[config.mk]
export PLATFORM = ihp-sg13g2
export DESIGN_NAME = muldiv_unit_flat
export DESIGN_NICKNAME = d
export VERILOG_FILES = /design/src/rtl/muldiv_if.sv /design/src/rtl/muldiv_unit.sv /design/src/flat_wrapper.sv
export SDC_FILE = /design/constraint.sdc
export NUM_CORES = 1
export LEC_CHECK = 0
export BUFFER_PORTS_ARGS = -buffer_cell sg13g2_buf_2
export CAP_MARGIN = 20
export CORE_MARGIN = 17
export CORE_UTILIZATION = 45
export CTS_BUF_LIST = sg13g2_buf_16
export DETAILED_ROUTE_END_ITERATION = 10
export SLEW_MARGIN = 20
export SYNTH_ARGS = -nofsm -noshare
export SYNTH_HDL_FRONTEND = slang
export SYNTH_SLANG_ARGS = --single-unit
[constraint.sdc]
create_clock -name clock -period 3.15 [get_ports clock]
set_clock_uncertainty 0.05 [all_clocks]
set_input_delay 0.315 -clock clock [delete_from_list [all_inputs] [get_ports clock]]
set_output_delay 0.315 -clock clock [all_outputs]
set_load 0.1 [all_outputs]
[src/rtl/muldiv_if.sv]
// muldiv_if -- request/response bundle between the EX stage and muldiv_unit.
//   master : EX stage / pipeline control (drives request, flush, resp_ready)
//   slave  : muldiv_unit (drives req_ready, resp_valid, result)
`ifndef WIDTH
`define WIDTH 32
`endif

interface muldiv_if;
    logic               req_valid;
    logic               req_ready;
    logic [1:0]         req_op;
    logic [`WIDTH-1:0]  op1;
    logic [`WIDTH-1:0]  op2;
    logic               flush;
    logic               resp_valid;
    logic               resp_ready;
    logic [`WIDTH-1:0]  result;

    modport master (
        output req_valid, req_op, op1, op2, flush, resp_ready,
        input  req_ready, resp_valid, result
    );

    modport slave (
        input  req_valid, req_op, op1, op2, flush, resp_ready,
        output req_ready, resp_valid, result
    );
endinterface

[src/rtl/muldiv_unit.sv]
// muldiv_unit -- iterative signed multiply / divide, one bit per clock.
//   clock, reset : rising-edge clock, asynchronous active-high reset
//   bus (slave)  : req_valid/req_ready/req_op/op1/op2 request,
//                  flush abort, resp_valid/resp_ready/result response
// Ops: 00 MUL low word, 01 MULH signed high word, 10 DIV, 11 REM.
// Both multiply and divide run on operand magnitudes; the sign is applied
// once on the final iteration.
`ifndef WIDTH
`define WIDTH 32
`endif

module muldiv_unit (
    input  logic      clock,
    input  logic      reset,
    muldiv_if.slave   bus
);
    localparam int W  = `WIDTH;
    localparam int CW = $clog2(W);
    localparam logic [W-1:0] MIN_INT = {1'b1, {(W-1){1'b0}}};

    typedef enum logic [1:0] {IDLE, BUSY, DONE} state_t;
    state_t state, state_n;

    logic [W:0]    hi_q;   // mul: upper partial product + carry; div: partial remainder
    logic [W-1:0]  lo_q;   // mul: multiplier / low product; div: dividend -> quotient
    logic [W-1:0]  d_q;    // mul: multiplicand magnitude; div: divisor magnitude
    logic [1:0]    op_q;
    logic          neg_q;  // signs differ: negate product / quotient
    logic          sgn_q;  // dividend sign: negate remainder
    logic [W-1:0]  res_q;
    logic [CW-1:0] cnt;

    logic          accept, special, last;
    logic [W-1:0]  mag1, mag2, spec_res;

    assign accept  = bus.req_valid && (state == IDLE) && !bus.flush;
    assign mag1    = bus.op1[W-1] ? -bus.op1 : bus.op1;
    assign mag2    = bus.op2[W-1] ? -bus.op2 : bus.op2;
    // Divide by zero and MIN/-1 bypass the iteration entirely.
    assign special = bus.req_op[1] &&
                     ((bus.op2 == '0) || (bus.op1 == MIN_INT && bus.op2 == '1));
    assign spec_res = (bus.op2 == '0) ? (bus.req_op[0] ? bus.op1 : '1)
                                      : (bus.req_op[0] ? '0 : MIN_INT);
    assign last    = (cnt == CW'(W-1));

    // One iteration step plus the signed result it would produce if final.
    logic [W:0]     sum, shl, diff, hi_n;
    logic [W-1:0]   lo_n, quo, rem, fin;
    logic [2*W-1:0] prod;

    always_comb begin
        sum  = {1'b0, hi_q[W-1:0]} + (lo_q[0] ? {1'b0, d_q} : '0);
        shl  = {hi_q[W-1:0], lo_q[W-1]};
        diff = shl - {1'b0, d_q};
        if (op_q[1]) begin
            // Restoring divide: bit W of diff is the borrow (shl < divisor).
            hi_n = diff[W] ? shl : diff;
            lo_n = {lo_q[W-2:0], ~diff[W]};
        end else begin
            hi_n = {1'b0, sum[W:1]};
            lo_n = {sum[0], lo_q[W-1:1]};
        end
        prod = {hi_n[W-1:0], lo_n};
        if (neg_q) prod = -prod;
        quo  = neg_q ? -lo_n : lo_n;
        rem  = sgn_q ? -hi_n[W-1:0] : hi_n[W-1:0];
        case (op_q)
            2'b00:   fin = prod[W-1:0];
            2'b01:   fin = prod[2*W-1:W];
            2'b10:   fin = quo;
            default: fin = rem;
        endcase
    end

    // State register
    always_ff @(posedge clock or posedge reset) begin
        if (reset) state <= IDLE;
        else       state <= state_n;
    end

    // Next state; flush overrides everything
    always_comb begin
        state_n = state;
        case (state)
            IDLE: if (accept)         state_n = special ? DONE : BUSY;
            BUSY: if (last)           state_n = DONE;
            DONE: if (bus.resp_ready) state_n = IDLE;
            default:                  state_n = IDLE;
        endcase
        if (bus.flush) state_n = IDLE;
    end

    // Outputs
    always_comb begin
        bus.req_ready  = (state == IDLE);
        bus.resp_valid = (state == DONE);
        bus.result     = (state == DONE) ? res_q : '0;
    end

    // Datapath
    always_ff @(posedge clock or posedge reset) begin
        if (reset) begin
            hi_q  <= '0;
            lo_q  <= '0;
            d_q   <= '0;
            op_q  <= '0;
            neg_q <= 1'b0;
            sgn_q <= 1'b0;
            res_q <= '0;
            cnt   <= '0;
        end else if (accept) begin
            op_q  <= bus.req_op;
            hi_q  <= '0;
            d_q   <= bus.req_op[1] ? mag2 : mag1;
            lo_q  <= bus.req_op[1] ? mag1 : mag2;
            neg_q <= bus.op1[W-1] ^ bus.op2[W-1];
            sgn_q <= bus.op1[W-1];
            cnt   <= '0;
            if (special) res_q <= spec_res;
        end else if (state == BUSY && !bus.flush) begin
            hi_q <= hi_n;
            lo_q <= lo_n;
            cnt  <= cnt + CW'(1);
            if (last) res_q <= fin;
        end
    end
endmodule
[src/flat_wrapper.sv]
// flat-port wrapper written by rule: the top's interface ports become plain ports
module muldiv_unit_flat 
  (clock, reset, bus_req_valid, bus_req_op, bus_op1, bus_op2, bus_flush, bus_resp_ready, bus_req_ready, bus_resp_valid, bus_result);
  muldiv_if bus_i ();
  input  logic clock;
  input  logic reset;
  input wire logic [$bits(bus_i.req_valid)-1:0] bus_req_valid;
  input wire logic [$bits(bus_i.req_op)-1:0] bus_req_op;
  input wire logic [$bits(bus_i.op1)-1:0] bus_op1;
  input wire logic [$bits(bus_i.op2)-1:0] bus_op2;
  input wire logic [$bits(bus_i.flush)-1:0] bus_flush;
  input wire logic [$bits(bus_i.resp_ready)-1:0] bus_resp_ready;
  output wire logic [$bits(bus_i.req_ready)-1:0] bus_req_ready;
  output wire logic [$bits(bus_i.resp_valid)-1:0] bus_resp_valid;
  output wire logic [$bits(bus_i.result)-1:0] bus_result;
  assign bus_i.req_valid = bus_req_valid;
  assign bus_i.req_op = bus_req_op;
  assign bus_i.op1 = bus_op1;
  assign bus_i.op2 = bus_op2;
  assign bus_i.flush = bus_flush;
  assign bus_i.resp_ready = bus_resp_ready;
  assign bus_req_ready = bus_i.req_ready;
  assign bus_resp_valid = bus_i.resp_valid;
  assign bus_result = bus_i.result;
  muldiv_unit u_core (.clock(clock), .reset(reset), .bus(bus_i));
endmodule
* Word-level counts from Yosys, hierarchy flattened
Index checks and enable logic that the tools add are counted.
Storage, ports and cells: register bits after elaboration 139, input bits 71, output and inout bits 34, word-level logic and storage cells 76
Cells by class: $add $sub $neg 8, eq/ne operators 11, mux-type cells 32, bitwise gates (word level) 2, reductions and logical operators 14
Operators with widths (number):
- two-way mux 32 bit | 22
- negator 32 bit | 4
- case mux 32 bit (3 select lines) | 1
- == test 32 bit, second input constant | 2
- two-way mux 64 bit | 1
- negator 64 bit | 1
- adder 32 x 32 -> 33 bit | 1
- subtractor 33 x 32 -> 33 bit | 1
- zero test 32 bit | 1
- two-way mux 2 bit | 5
- two-way mux 5 bit | 2
- inequality test 3 x 2 -> 1 bit, second input constant | 2
- case mux 2 bit (3 select lines) | 1
- AND reduction 3 bit | 2
- adder 5 x 1 -> 5 bit, second input constant | 1
- == test 5 bit, second input constant | 1
- logical AND 1 bit | 5
- == test 2 x 1 -> 1 bit, second input constant | 2
- == test 2 bit, second input constant | 2
- zero test 2 bit | 2
- nonzero test 2 bit | 2
- inequality test 3 bit, second input constant | 1
- inequality test 2 bit, second input constant | 1
- zero test 1 bit | 1
- other kinds (3) | 3

* Depth between registers and ports, before layout
Gate-level depths: netlist of run 1.
depth in word-level cells 9, gate-level depth with buffers 26, gate-level depth less buffers 16

* Worst setup path before layout of run 1
No wires, ideal clock.
path kind register -> register, from register u_core.d_q[21], to register u_core.res_q[28], library setup time 0.123 ns, arrival time 2.763 ns, required time 2.977 ns, path slack 0.213 ns, cell stages (with the launch flop) 25, buffers on the path 8, clock period less this slack 2.937 ns, cells stage by stage dfrbpq_1 -> buf_8 -> nand2b_2 -> a221oi_1 -> o21ai_1 -> nor2_1 -> and4_1 -> a22oi_1 -> mux2_1 -> buf_8 -> buf_16 -> a22oi_1 -> a221oi_1 -> buf_1 -> and4_1 -> buf_2 -> nand4_1 -> buf_4 -> nor4_2 -> buf_8 -> buf_16 -> a21oi_2 -> xor2_1 -> a221oi_1 -> o21ai_1
Between the ends: longest elaborated chain between the ends 9, elaborated cells between the ends (all ways) 17, classes of those cells 5 x add/sub; 11 x mux; 1 x bitwise
RTL lines:
- start: declaration | line muldiv_unit.sv:26 | logic [W-1:0] d_q;
- start signal: assignment | line muldiv_unit.sv:114 | d_q <= bus.req_op[1] ? mag2 : mag1;
- subtractor 33 x 32 -> 33 bit or two-way mux 32 bit (tied branches) | line muldiv_unit.sv:54, muldiv_unit.sv:52
- two-way mux 32 bit (tied with other cells) | line muldiv_unit.sv:57 | hi_n = diff[W] ? shl : diff;
- two-way mux 32 bit | line muldiv_unit.sv:55 | if (op_q[1]) begin
- negator 64 bit (tied with other cells) | line muldiv_unit.sv:64 | if (neg_q) prod = -prod;
- two-way mux 64 bit (tied with other cells) | line muldiv_unit.sv:64
- case mux 32 bit (3 select lines) (*) | line muldiv_unit.sv:67 | case (op_q)
- two-way mux 32 bit (*) | line muldiv_unit.sv:124 | if (last) res_q <= fin;
- two-way mux 32 bit (*) | line muldiv_unit.sv:120 | end else if (state == BUSY && !bus.flush) begin
- two-way mux 32 bit (*) | line muldiv_unit.sv:111 | end else if (accept) begin
- end signal: assignment | line muldiv_unit.sv:119 | if (special) res_q <= spec_res;
- end signal: assignment | line muldiv_unit.sv:124
- end: declaration | line muldiv_unit.sv:30 | logic [W-1:0] res_q;
Every way passes the cells marked *; elsewhere a longest branch is shown, timed or not. The select of a mux whose other input is x is not followed. A chain may end at the register's enable or synchronous reset.

* Worst setup path after layout of run 1
from register u_core.d_q[21], to register u_core.res_q[27]
Same word-level chain as after synthesis.

==> metrics.cfg, run 1 <==
[sta]
holdWs_ns=0.112
layout_setup_ws_ns=-0.0847
slew_headroom_pct=76.8
hold_viol_final=0
setup_viol=8
tns_ns=-0.217
drv_fanout=1
finalCritPeriodShare_pct=103
fmaxAchievable_mhz=309
slew_viol_final=0
tightest_slew_ns=0.582
rsz0062_at_grt=true
period_minus_slack_ns=3.23

[worst_setup_path]
startpoint=u_core.d_q[21]$_DFFE_PP0P_
critPathMaxStageDelay_ns=0.20
rrSetupSlack_ns=-0.08
path_common_cell=buf_1
critPathLaunchType=flip-flop
crit_type=reg2reg
worstSetupEndpointType=flip-flop
cp.arrival_ns=3.35
worstPathRequired_ns=3.27
cpMaxStageDelayCell=nand4_1
r2r-start=u_core.d_q[21]$_DFFE_PP0P_
worst-path-max-fanout=4

[global_routing]
grt_max_degree=17
overflow=0
antenna_found_initial=0
grt_pass1_wl_microns=134000
grt_pass1_vias=19227
grt_usage_pct=12.7

[routing]
drt_iter0_drc=1831
wl_per_cell_microns=29.5
ant_nets=0
vias=20596
firstDrtPassIters=5
avgViaCountPerCell=6.77
wl_microns=89700
drc=0

[yosys]
synth_top_cell_by_area=dfrbpq_1
netlist_top_cells_area=dfrbpq_1 21%, o21ai_1 8.9%, nand2_1 6.4%, mux2_1 6.2%, xnor2_1 5.9%
avgSynthCellArea_sq_um=12.1
yosys_warnings=1
syn_area_sq_um=31900
ys_seq_area_share_pct=21.3
synth.top_cell.area_share_pct=21.3
ys_ff_latch=139
yosys_most_used_dff=dfrbpq_1
synth_nets=2707
syn_inst=2636
synth_cell_type_count=40

[layout]
nFillCells=4089
layout-drive-gt1-share_pct=12.3
diodes=0
utilization_pct=53.6
final_nets=3106
area_growth_syn_to_layout_pct=16.5

[clock_tree]
clockBufferDepth=3
clk_latency_ns=0.30
cts_hold_buf=0
clkSinkCount=139
cts_tree=built
cts-root-buf=buf_16
numCtsBuffers=49
ctsHtreeMaxLevel=5
clkSlewWorstSetupHoldPaths_ns=0.02

[floorplan]
num_rows=69
fp.dieW_microns=300
core-area_sq_um=69400
taps=0
die-area_sq_um=90200
initial_core_util_pct=46.0
io_pins=105
die_h_microns=300

[power]
powerDensity_nw_per_um2=397
leakagePower_uw=2.22
finalPower_uw=14800
ir_drop_mv=10.3

[placed_design]
gp_congestion=0.550
io_buffers=104
dpl.hpwl_microns=73900

[job]
max-cap-violations=0

[worst_hold_path]
worstHoldStart=bus_flush
hp-class=in2reg

[outcome]
status=finished, violations left
violations=fanout limit, setup timing

[per-layer routing]
metal	share of wire [%]	wire [microns]	track usage, %	vias to the layer above
Metal1	-	-	-	9929
Metal2	48	43300	31.3	9650
Metal3	43	38500	19.5	996
Metal4	8.7	7830	1.19	21
Metal5	0.14	130	0	-
[layout make-up]
type / count / area (sq um) / area share [%]
multi-input combinational: 2045 / 21500 / 57.9
sequential: 139 / 6850 / 18.4
timing repair buffer: 707 / 5990 / 16.1
clock buffer: 49 / 2220 / 5.98
inverter: 93 / 532 / 1.43
clock inverter: 11 / 59.9 / 0.161
[cells in the mapped netlist (68+ instances only)]
cell,n
o21ai_1,313
nand2_1,282
buf_1,237
nor2_1,175
a21oi_1,166
dfrbpq_1,139
xnor2_1,129
mux2_1,109
and2_1,90
inv_1,89
nand3_1,85
buf_2,77
xor2_1,76
nor3_1,68
[layout by cell type, fill, tap and decap left out, types with 47 or more instances in the layout]
master	n
a21oi_1	152
a221oi_1	58
dfrbpq_1	116
nand2_1	277
xnor2_1	129
xor2_1	76
buf_16	50
or2_1	47
nor3_1	64
nor2_1	169
inv_1	94
nand2b_1	61
and2_1	89
buf_2	174
a21o_1	57
a22oi_1	63
nand3_1	85
nor2b_1	53
o21ai_1	313
nand4_1	47
buf_1	493
mux2_1	106
[report_power, final]
group | internal (uW) | total [uW] | switching, uW
Combinational | 3490 | 8350 | 4860
Clock | 2260 | 3060 | 802
Sequential | 2990 | 3360 | 367
[final timing paths]
check | end | cells after the start
min in group asynchronous | u_core.res_q[10]$_DFFE_PP0P_ | 3
hold / removal | u_core.state[1]$_DFFE_PP0P_ | 2
setup / recovery | u_core.res_q[27]$_DFFE_PP0P_ | 27
hold reg to reg | u_core.res_q[8]$_DFFE_PP0P_ | 2
max in group asynchronous | u_core.hi_q[12]$_DFFE_PP0P_ | 6
setup reg to reg | u_core.res_q[27]$_DFFE_PP0P_ | 27
[timing repair]
item / in CTS / in global routing
hold endpoints to repair: 0 / 0
setup buffers: 36 / 66
pin swaps: 27 / 138
resized for setup: 23 / 114
endpoints found under the setup margin: 21 / 29
[through the flow]
step	cell area [sq um]	cells	worst slack, ns
finish	37200	3044	-0.0847
global route	37200	3044	-0.207
CTS	36200	2987	0.00318
floorplan	31900	2636	0.205
global placement	33600	2891	-0.0933
detailed placement	33600	2891	-0.167
[sequential cells by signal (all words and copies together) (netlist names)]
| signal | cells |
|---|---|
| u_core.cnt | 5 |
| u_core.d_q | 32 |
| u_core.hi_q | 32 |
| u_core.lo_q | 32 |
| u_core.neg_q | 1 |
| u_core.op_q | 2 |
| u_core.res_q | 32 |
| u_core.sgn_q | 1 |
| u_core.state | 2 |
[logic make-up after synthesis]
group / share of synthesized area (%)
AOI/OAI and AO/OA: 20.9
buffers and inverters: 12.0
xor gates and xnor gates: 9.32
and+or+nand+nor: 30.2
DFF: 21.3
muxes: 6.31
[worst max-delay path: cells and delay by family, from the launching register on]
| kind | cells | cell delay (ns) |
|---|---|---|
| AO/OA/AOI/OAI | 7 | 0.83 |
| buffers and inverters | 12 | 0.98 |
| flip-flops | 1 | 0.19 |
| multiplexers | 1 | 0.19 |
| AND/OR/NAND/NOR | 7 | 0.85 |
No activity file was read; power rests on OpenSTA's default activity.
==> inputs of run 2 (changes only) <==
==> constraint.sdc (replaced) <==
create_clock -name clock -period 3.4 [get_ports clock]
set_clock_uncertainty 0.05 [all_clocks]
set_input_delay 0.34 -clock clock [delete_from_list [all_inputs] [get_ports clock]]
set_output_delay 0.34 -clock clock [all_outputs]
set_load 0.1 [all_outputs]
==> metrics.cfg, run 2 (same netlist as run 1, synthesis figures left out) <==
[routing]
wl_microns=89200  ; -0.62%
avgViaCountPerCell=6.97  ; +3.1%
drc=0  ; unchanged
wl_per_cell_microns=30.9  ; +4.7%
firstDrtPassIters=5  ; unchanged
ant_nets=0  ; unchanged
vias=20155  ; -2.1%
drt_iter0_drc=1748  ; -4.5%

[layout]
seqCellArea_sq_um=6840  ; -0.19%
layout-drive-gt1-share_pct=9.79  ; -2.5 points
nFillCells=4145  ; +1.4%
diodes=0  ; unchanged
final_cell_mix=390 x buf_1, 313 x o21ai_1, 280 x nand2_1
area_growth_syn_to_layout_pct=11.3
design_area_sq_um=35500  ; -4.5%
multi_input_area_sq_um=21400  ; -0.60%
final_nets=2952  ; -5.0%
final_common_cell=buf_1
utilization_pct=51.2  ; -2.4 points

[floorplan]
core-area_sq_um=69400  ; unchanged
initial_core_util_pct=46.0  ; unchanged
die-area_sq_um=90200  ; unchanged
taps=0  ; unchanged
die_h_microns=300  ; unchanged
io_pins=105  ; unchanged
num_rows=69  ; unchanged
fp.dieW_microns=300  ; unchanged

[global_routing]
grt_max_degree=17  ; unchanged
overflow=0  ; unchanged
grt_pass1_vias=18664  ; -2.9%
grt_usage_pct=12.6  ; -0.12 points
antenna_found_initial=0  ; unchanged
grt_pass1_wl_microns=132000  ; -1.3%

[worst_hold_path]
hp-class=in2reg

[outcome]
status=finished, violations left
violations=fanout limit

[sta]
hold_viol_final=0  ; unchanged
finalCritPeriodShare_pct=97.9  ; -4.8 points
tightest_slew_ns=0.574  ; -0.00815 ns
rsz0062_at_grt=true
fmaxAchievable_mhz=301  ; -2.8%
slew_headroom_pct=77.1  ; +0.33 points
setup_viol=0  ; -8
drv_fanout=1  ; unchanged
period_minus_slack_ns=3.33  ; +0.0927 ns
slew_viol_final=0  ; unchanged

[placed_design]
place_area_sq_um=32600  ; -2.9%
gp_congestion=0.564  ; +2.5%
dpl.hpwl_microns=73500  ; -0.60%
io_buffers=104  ; unchanged

[job]
max-cap-violations=0  ; unchanged

[clock_tree]
clk_latency_ns=0.30  ; about the same
cts_hold_buf=0  ; unchanged
ctsHtreeMaxLevel=5  ; unchanged
cts-root-buf=buf_16
clkSlewWorstSetupHoldPaths_ns=0.02  ; about the same
numCtsBuffers=49  ; unchanged
clkSinkCount=139  ; unchanged
clockBufferDepth=3  ; unchanged
cts_tree=built

[worst_setup_path]
path_cells=nand2b_2 -> a221oi_1 -> buf_2 -> o21ai_1 -> nor2_1 -> and4_1 -> a22oi_1 -> mux2_2 -> buf_8 -> buf_8 -> and4_1 -> nor3_1 -> nor4_2 -> and4_2 -> nand3_1 -> a22oi_1 -> xnor2_1 -> a221oi_1 -> buf_1 -> a21o_1
worst-path-max-fanout=8  ; +4
r2r-start=u_core.d_q[21]$_DFFE_PP0P_
critPathCapture=u_core.res_q[14]$_DFFE_PP0P_
worstSetupEndpointType=flip-flop
crit_type=reg2reg
r2r_end=u_core.res_q[14]$_DFFE_PP0P_
cpMaxStageDelayCell=a221oi_1
startpoint=u_core.d_q[21]$_DFFE_PP0P_
cp.arrival_ns=3.45  ; +0.10 ns
critPathMaxStageDelay_ns=0.30  ; +0.10 ns
rrSetupSlack_ns=0.07  ; +0.16 ns
reg2reg_depth=20  ; -26%
worstPathRequired_ns=3.52  ; +0.25 ns
critPathLaunchType=flip-flop

[power]
leakagePower_uw=2.31  ; +4.1%
ir_drop_mv=19.9  ; +93%
powerDensity_nw_per_um2=369  ; -7.1%

[run 2: cell count changes in the layout (fill, tap and decap cells not counted), moves of 4 or more]
cell,before,now
a21oi_1,152,163
a21oi_2,18,7
buf_1,493,390
buf_2,174,146
buf_4,14,8
buf_8,25,9
dfrbpq_1,116,123
dfrbpq_2,23,16
inv_1,94,99
inv_2,8,4
[run 2: per-stage QoR]
| step | hold WS (ns) | setup TNS (ns) | power, uW | worst slack (ns) | std cells |
|---|---|---|---|---|---|
| after floorplan | 0.211 | 0 | 8210 | 0.430 | 2636 |
| after global placement | 0.230 | -0.255 | 9670 | -0.0782 | 2780 |
| after detailed placement | 0.229 | -0.482 | 9780 | -0.118 | 2780 |
| after CTS | 0.0799 | 0 | 12700 | 0.0266 | 2840 |
| after global routing | 0.0877 | -0.257 | 13800 | -0.0526 | 2890 |
| final | 0.131 | 0 | 13100 | 0.0726 | 2890 |
[run 2: layer usage]
| metal | vias to the layer above | wire [microns] | track usage [%] |
|---|---|---|---|
| Metal1 | 9597 | - | - |
| Metal2 | 9352 | 42400 | 31.2 |
| Metal3 | 1184 | 38300 | 19.3 |
| Metal4 | 22 | 8430 | 0.966 |
| Metal5 | - | 107 | 0 |
[run 2: worst min-delay path by stage]
stage / from / end / slack [ns] / depth (start not counted)
floorplan: u_core.res_q[19]$_DFFE_PP0P_ / u_core.res_q[19]$_DFFE_PP0P_ / 0.21 / 2
global placement: u_core.res_q[25]$_DFFE_PP0P_ / u_core.res_q[25]$_DFFE_PP0P_ / 0.23 / 2
detailed placement: u_core.res_q[8]$_DFFE_PP0P_ / u_core.res_q[8]$_DFFE_PP0P_ / 0.23 / 2
CTS: bus_flush / u_core.state[1]$_DFFE_PP0P_ / 0.08 / 2
global route: bus_flush / u_core.state[1]$_DFFE_PP0P_ / 0.09 / 2
finish: bus_flush / u_core.state[1]$_DFFE_PP0P_ / 0.13 / 2
[run 2: repair_timing]
item / 4_1_cts / 5_1_grt
gates resized for setup: 0 / 65
setup buffers: 0 / 50
endpoints found under the hold margin: 0 / 0
setup endpoints to repair: 0 / 25
[run 2: critical path: cells and delay by family, from the launching register on]
kind            cells  cell delay [ns]
simple gates        8             1.26
compound gates      6             0.90
buf+inv             4             0.47
mux                 1             0.22
flops               1             0.19
xor+xnor            1             0.12
[run 2: final cells by class]
type	count	share of cell area [%]
Multi-Input combinational cell	2045	60.3
Sequential cell	139	19.2
Timing Repair Buffer	553	12.6
Clock buffer	49	6.26
Inverter	93	1.46
Clock inverter	11	0.169
[run 2: report_power, final]
part / switching, uW / internal [uW] / total [uW]
Clock: 758 / 2090 / 2850
Sequential: 355 / 2770 / 3120
Combinational: 4320 / 2810 / 7130
==> inputs of run 3 (changes only) <==
--- a/config.mk
+++ b/config.mk
@@ -7,7 +7,7 @@
 export LEC_CHECK = 0
 export BUFFER_PORTS_ARGS = -buffer_cell sg13g2_buf_2
 export CAP_MARGIN = 20
-export CORE_MARGIN = 17
+export CORE_MARGIN = 24
 export CORE_UTILIZATION = 45
 export CTS_BUF_LIST = sg13g2_buf_16
 export DETAILED_ROUTE_END_ITERATION = 10
==> constraint.sdc (replaced) <==
create_clock -name clock -period 3.4 [get_ports clock]
set_clock_uncertainty 0.05 [all_clocks]
set_input_delay 0.34 -clock clock [delete_from_list [all_inputs] [get_ports clock]]
set_output_delay 0.34 -clock clock [all_outputs]
set_load 0.05 [all_outputs]
==> metrics.cfg, run 3 (same netlist as run 1, synthesis figures left out) <==
[outcome]
status=finished, violations left
violations=fanout limit

[floorplan]
core-area_sq_um=69400  ; unchanged
io_pins=105  ; unchanged
initial_core_util_pct=46.0  ; unchanged
num_rows=69  ; unchanged
die_h_microns=314  ; +4.7%
die-area_sq_um=98800  ; +9.5%
fp.dieW_microns=314  ; +4.7%
taps=0  ; unchanged

[clock_tree]
cts_hold_buf=0  ; unchanged
numCtsBuffers=49  ; unchanged
clkSlewWorstSetupHoldPaths_ns=0.02  ; about the same
cts-root-buf=buf_16
ctsHtreeMaxLevel=5  ; unchanged
clk_latency_ns=0.30  ; about the same
clkSinkCount=139  ; unchanged
clockBufferDepth=3  ; unchanged
cts_tree=built

[sta]
tns_ns=0  ; unchanged
finalCritPeriodShare_pct=97.1  ; -0.80 points
slew_viol_final=0  ; unchanged
drv_fanout=1  ; unchanged
period_minus_slack_ns=3.30  ; -0.0271 ns
rsz0062_at_grt=true
tightest_slew_ns=0.835  ; +0.261 ns
fmaxAchievable_mhz=303  ; +0.82%
slew_headroom_pct=66.7  ; -10 points
hold_viol_final=0  ; unchanged
setup_viol=0  ; unchanged

[power]
powerDensity_nw_per_um2=369  ; +0.11%
finalPower_uw=13300  ; +1.6%
leakagePower_uw=2.27  ; -1.6%
ir_drop_mv=9.79  ; -51%

[placed_design]
dp_cells=2837  ; +2.1%
dpl.hpwl_microns=75000  ; +2.1%
io_buffers=104  ; unchanged
gp_congestion=0.574  ; +1.8%

[routing]
wl_metal2_microns=42400  ; +0.17%
wl_metal4_microns=8600  ; +1.9%
wl_metal3_microns=39200  ; +2.4%
wl_microns=90400  ; +1.4%
wl_per_cell_microns=30.7  ; -0.62%
avgViaCountPerCell=6.91  ; -0.97%
firstDrtPassIters=5  ; unchanged
vias=20366  ; +1.0%
ant_nets=0  ; unchanged
drt_iter0_drc=1795  ; +2.7%
drc=0  ; unchanged

[layout]
final_nets=3011  ; +2.0%
final_common_cell=buf_1
layout-drive-gt1-share_pct=10.6  ; +0.86 points
final_cell_mix=427 x buf_1, 313 x o21ai_1, 279 x nand2_1
area_growth_syn_to_layout_pct=12.9
instances_no_fill=2949  ; +2.0%
diodes=0  ; unchanged
utilization_pct=52.0  ; +0.74 points

[global_routing]
grt_max_degree=17  ; unchanged
grt_pass1_wl_microns=134000  ; +1.5%
grt_pass1_vias=19033  ; +2.0%
antenna_found_initial=0  ; unchanged
overflow=0  ; unchanged
grt_usage_pct=11.6  ; -0.93 points

[worst_hold_path]
hold_depth=2  ; unchanged
hp-class=in2reg

[worst_setup_path]
worstPathRequired_ns=3.53  ; about the same
reg2reg_depth=19  ; -5.0%
worst-path-max-fanout=8  ; unchanged
crit_type=reg2reg
cp.arrival_ns=3.43  ; -0.02 ns
worstSetupEndpointType=flip-flop
critPathLaunchType=flip-flop

[job]
max-cap-violations=0  ; unchanged

==> run 3: where the power goes <==
part	switching, uW	internal [uW]
combinational	4370	2990
sequential	342	2760
clock	755	2090
==> run 3: what timing repair did <==
action,CTS,global route
setup buffers,0,52
gates resized for setup,0,72
setup endpoints to repair,0,29
==> run 3: critical path, cell delays in order (launching register included) <==
cell	delay (ns)
dfrbpq_1	0.25
nand2b_1	0.14
nand3_1	0.13
nor4_2	0.25
and4_1	0.22
a22oi_1	0.11
mux2_2	0.21
buf_8	0.10
o21ai_1	0.08
a221oi_1	0.22
and4_1	0.23
buf_2	0.11
and3_1	0.13
buf_2	0.10
a21o_1	0.11
a22oi_1	0.08
xnor2_1	0.16
a221oi_1	0.26
buf_2	0.16
a21o_1	0.07
==> run 3: per-layer routing <==
layer   up-vias  GRT usage [%]  part of all wire [%]
Metal1     9708              -                     -
Metal2     9528           28.6                    47
Metal4       20          0.958                   9.5
Metal5        -         0.0417                  0.22
Metal3     1110           18.0                    43
==> run 3: worst paths after layout <==
path	startpoint	to	slack, ns
setup / recovery	u_core.hi_q[14]$_DFFE_PP0P_	u_core.res_q[10]$_DFFE_PP0P_	0.1
hold / removal	bus_flush	u_core.state[1]$_DFFE_PP0P_	0.15
setup reg to reg	u_core.hi_q[14]$_DFFE_PP0P_	u_core.res_q[10]$_DFFE_PP0P_	0.1
hold reg to reg	u_core.res_q[4]$_DFFE_PP0P_	u_core.res_q[4]$_DFFE_PP0P_	0.24
max in group asynchronous	reset	u_core.d_q[15]$_DFFE_PP0P_	1.97
min in group asynchronous	reset	u_core.res_q[27]$_DFFE_PP0P_	0.56
==> run 3: through the flow <==
step                setup WS [ns]  hold WS, ns  cell area, sq um
floorplan                   0.430        0.211             31900
finish                     0.0997        0.146             36000
detailed placement         0.0128        0.233             33100
CTS                        0.0149       0.0998             35400
global placement           0.0498        0.231             33100
global route               -0.106        0.109             36000
==> run 3: layout make-up <==
cell class,instances,area (sq um)
clock buffer,49,2220
clock inverter,11,59.9
fill,4146,33300
sequential,139,6840
multi-input combinational,2045,21400
timing repair buffer,612,4960
inverter,93,519
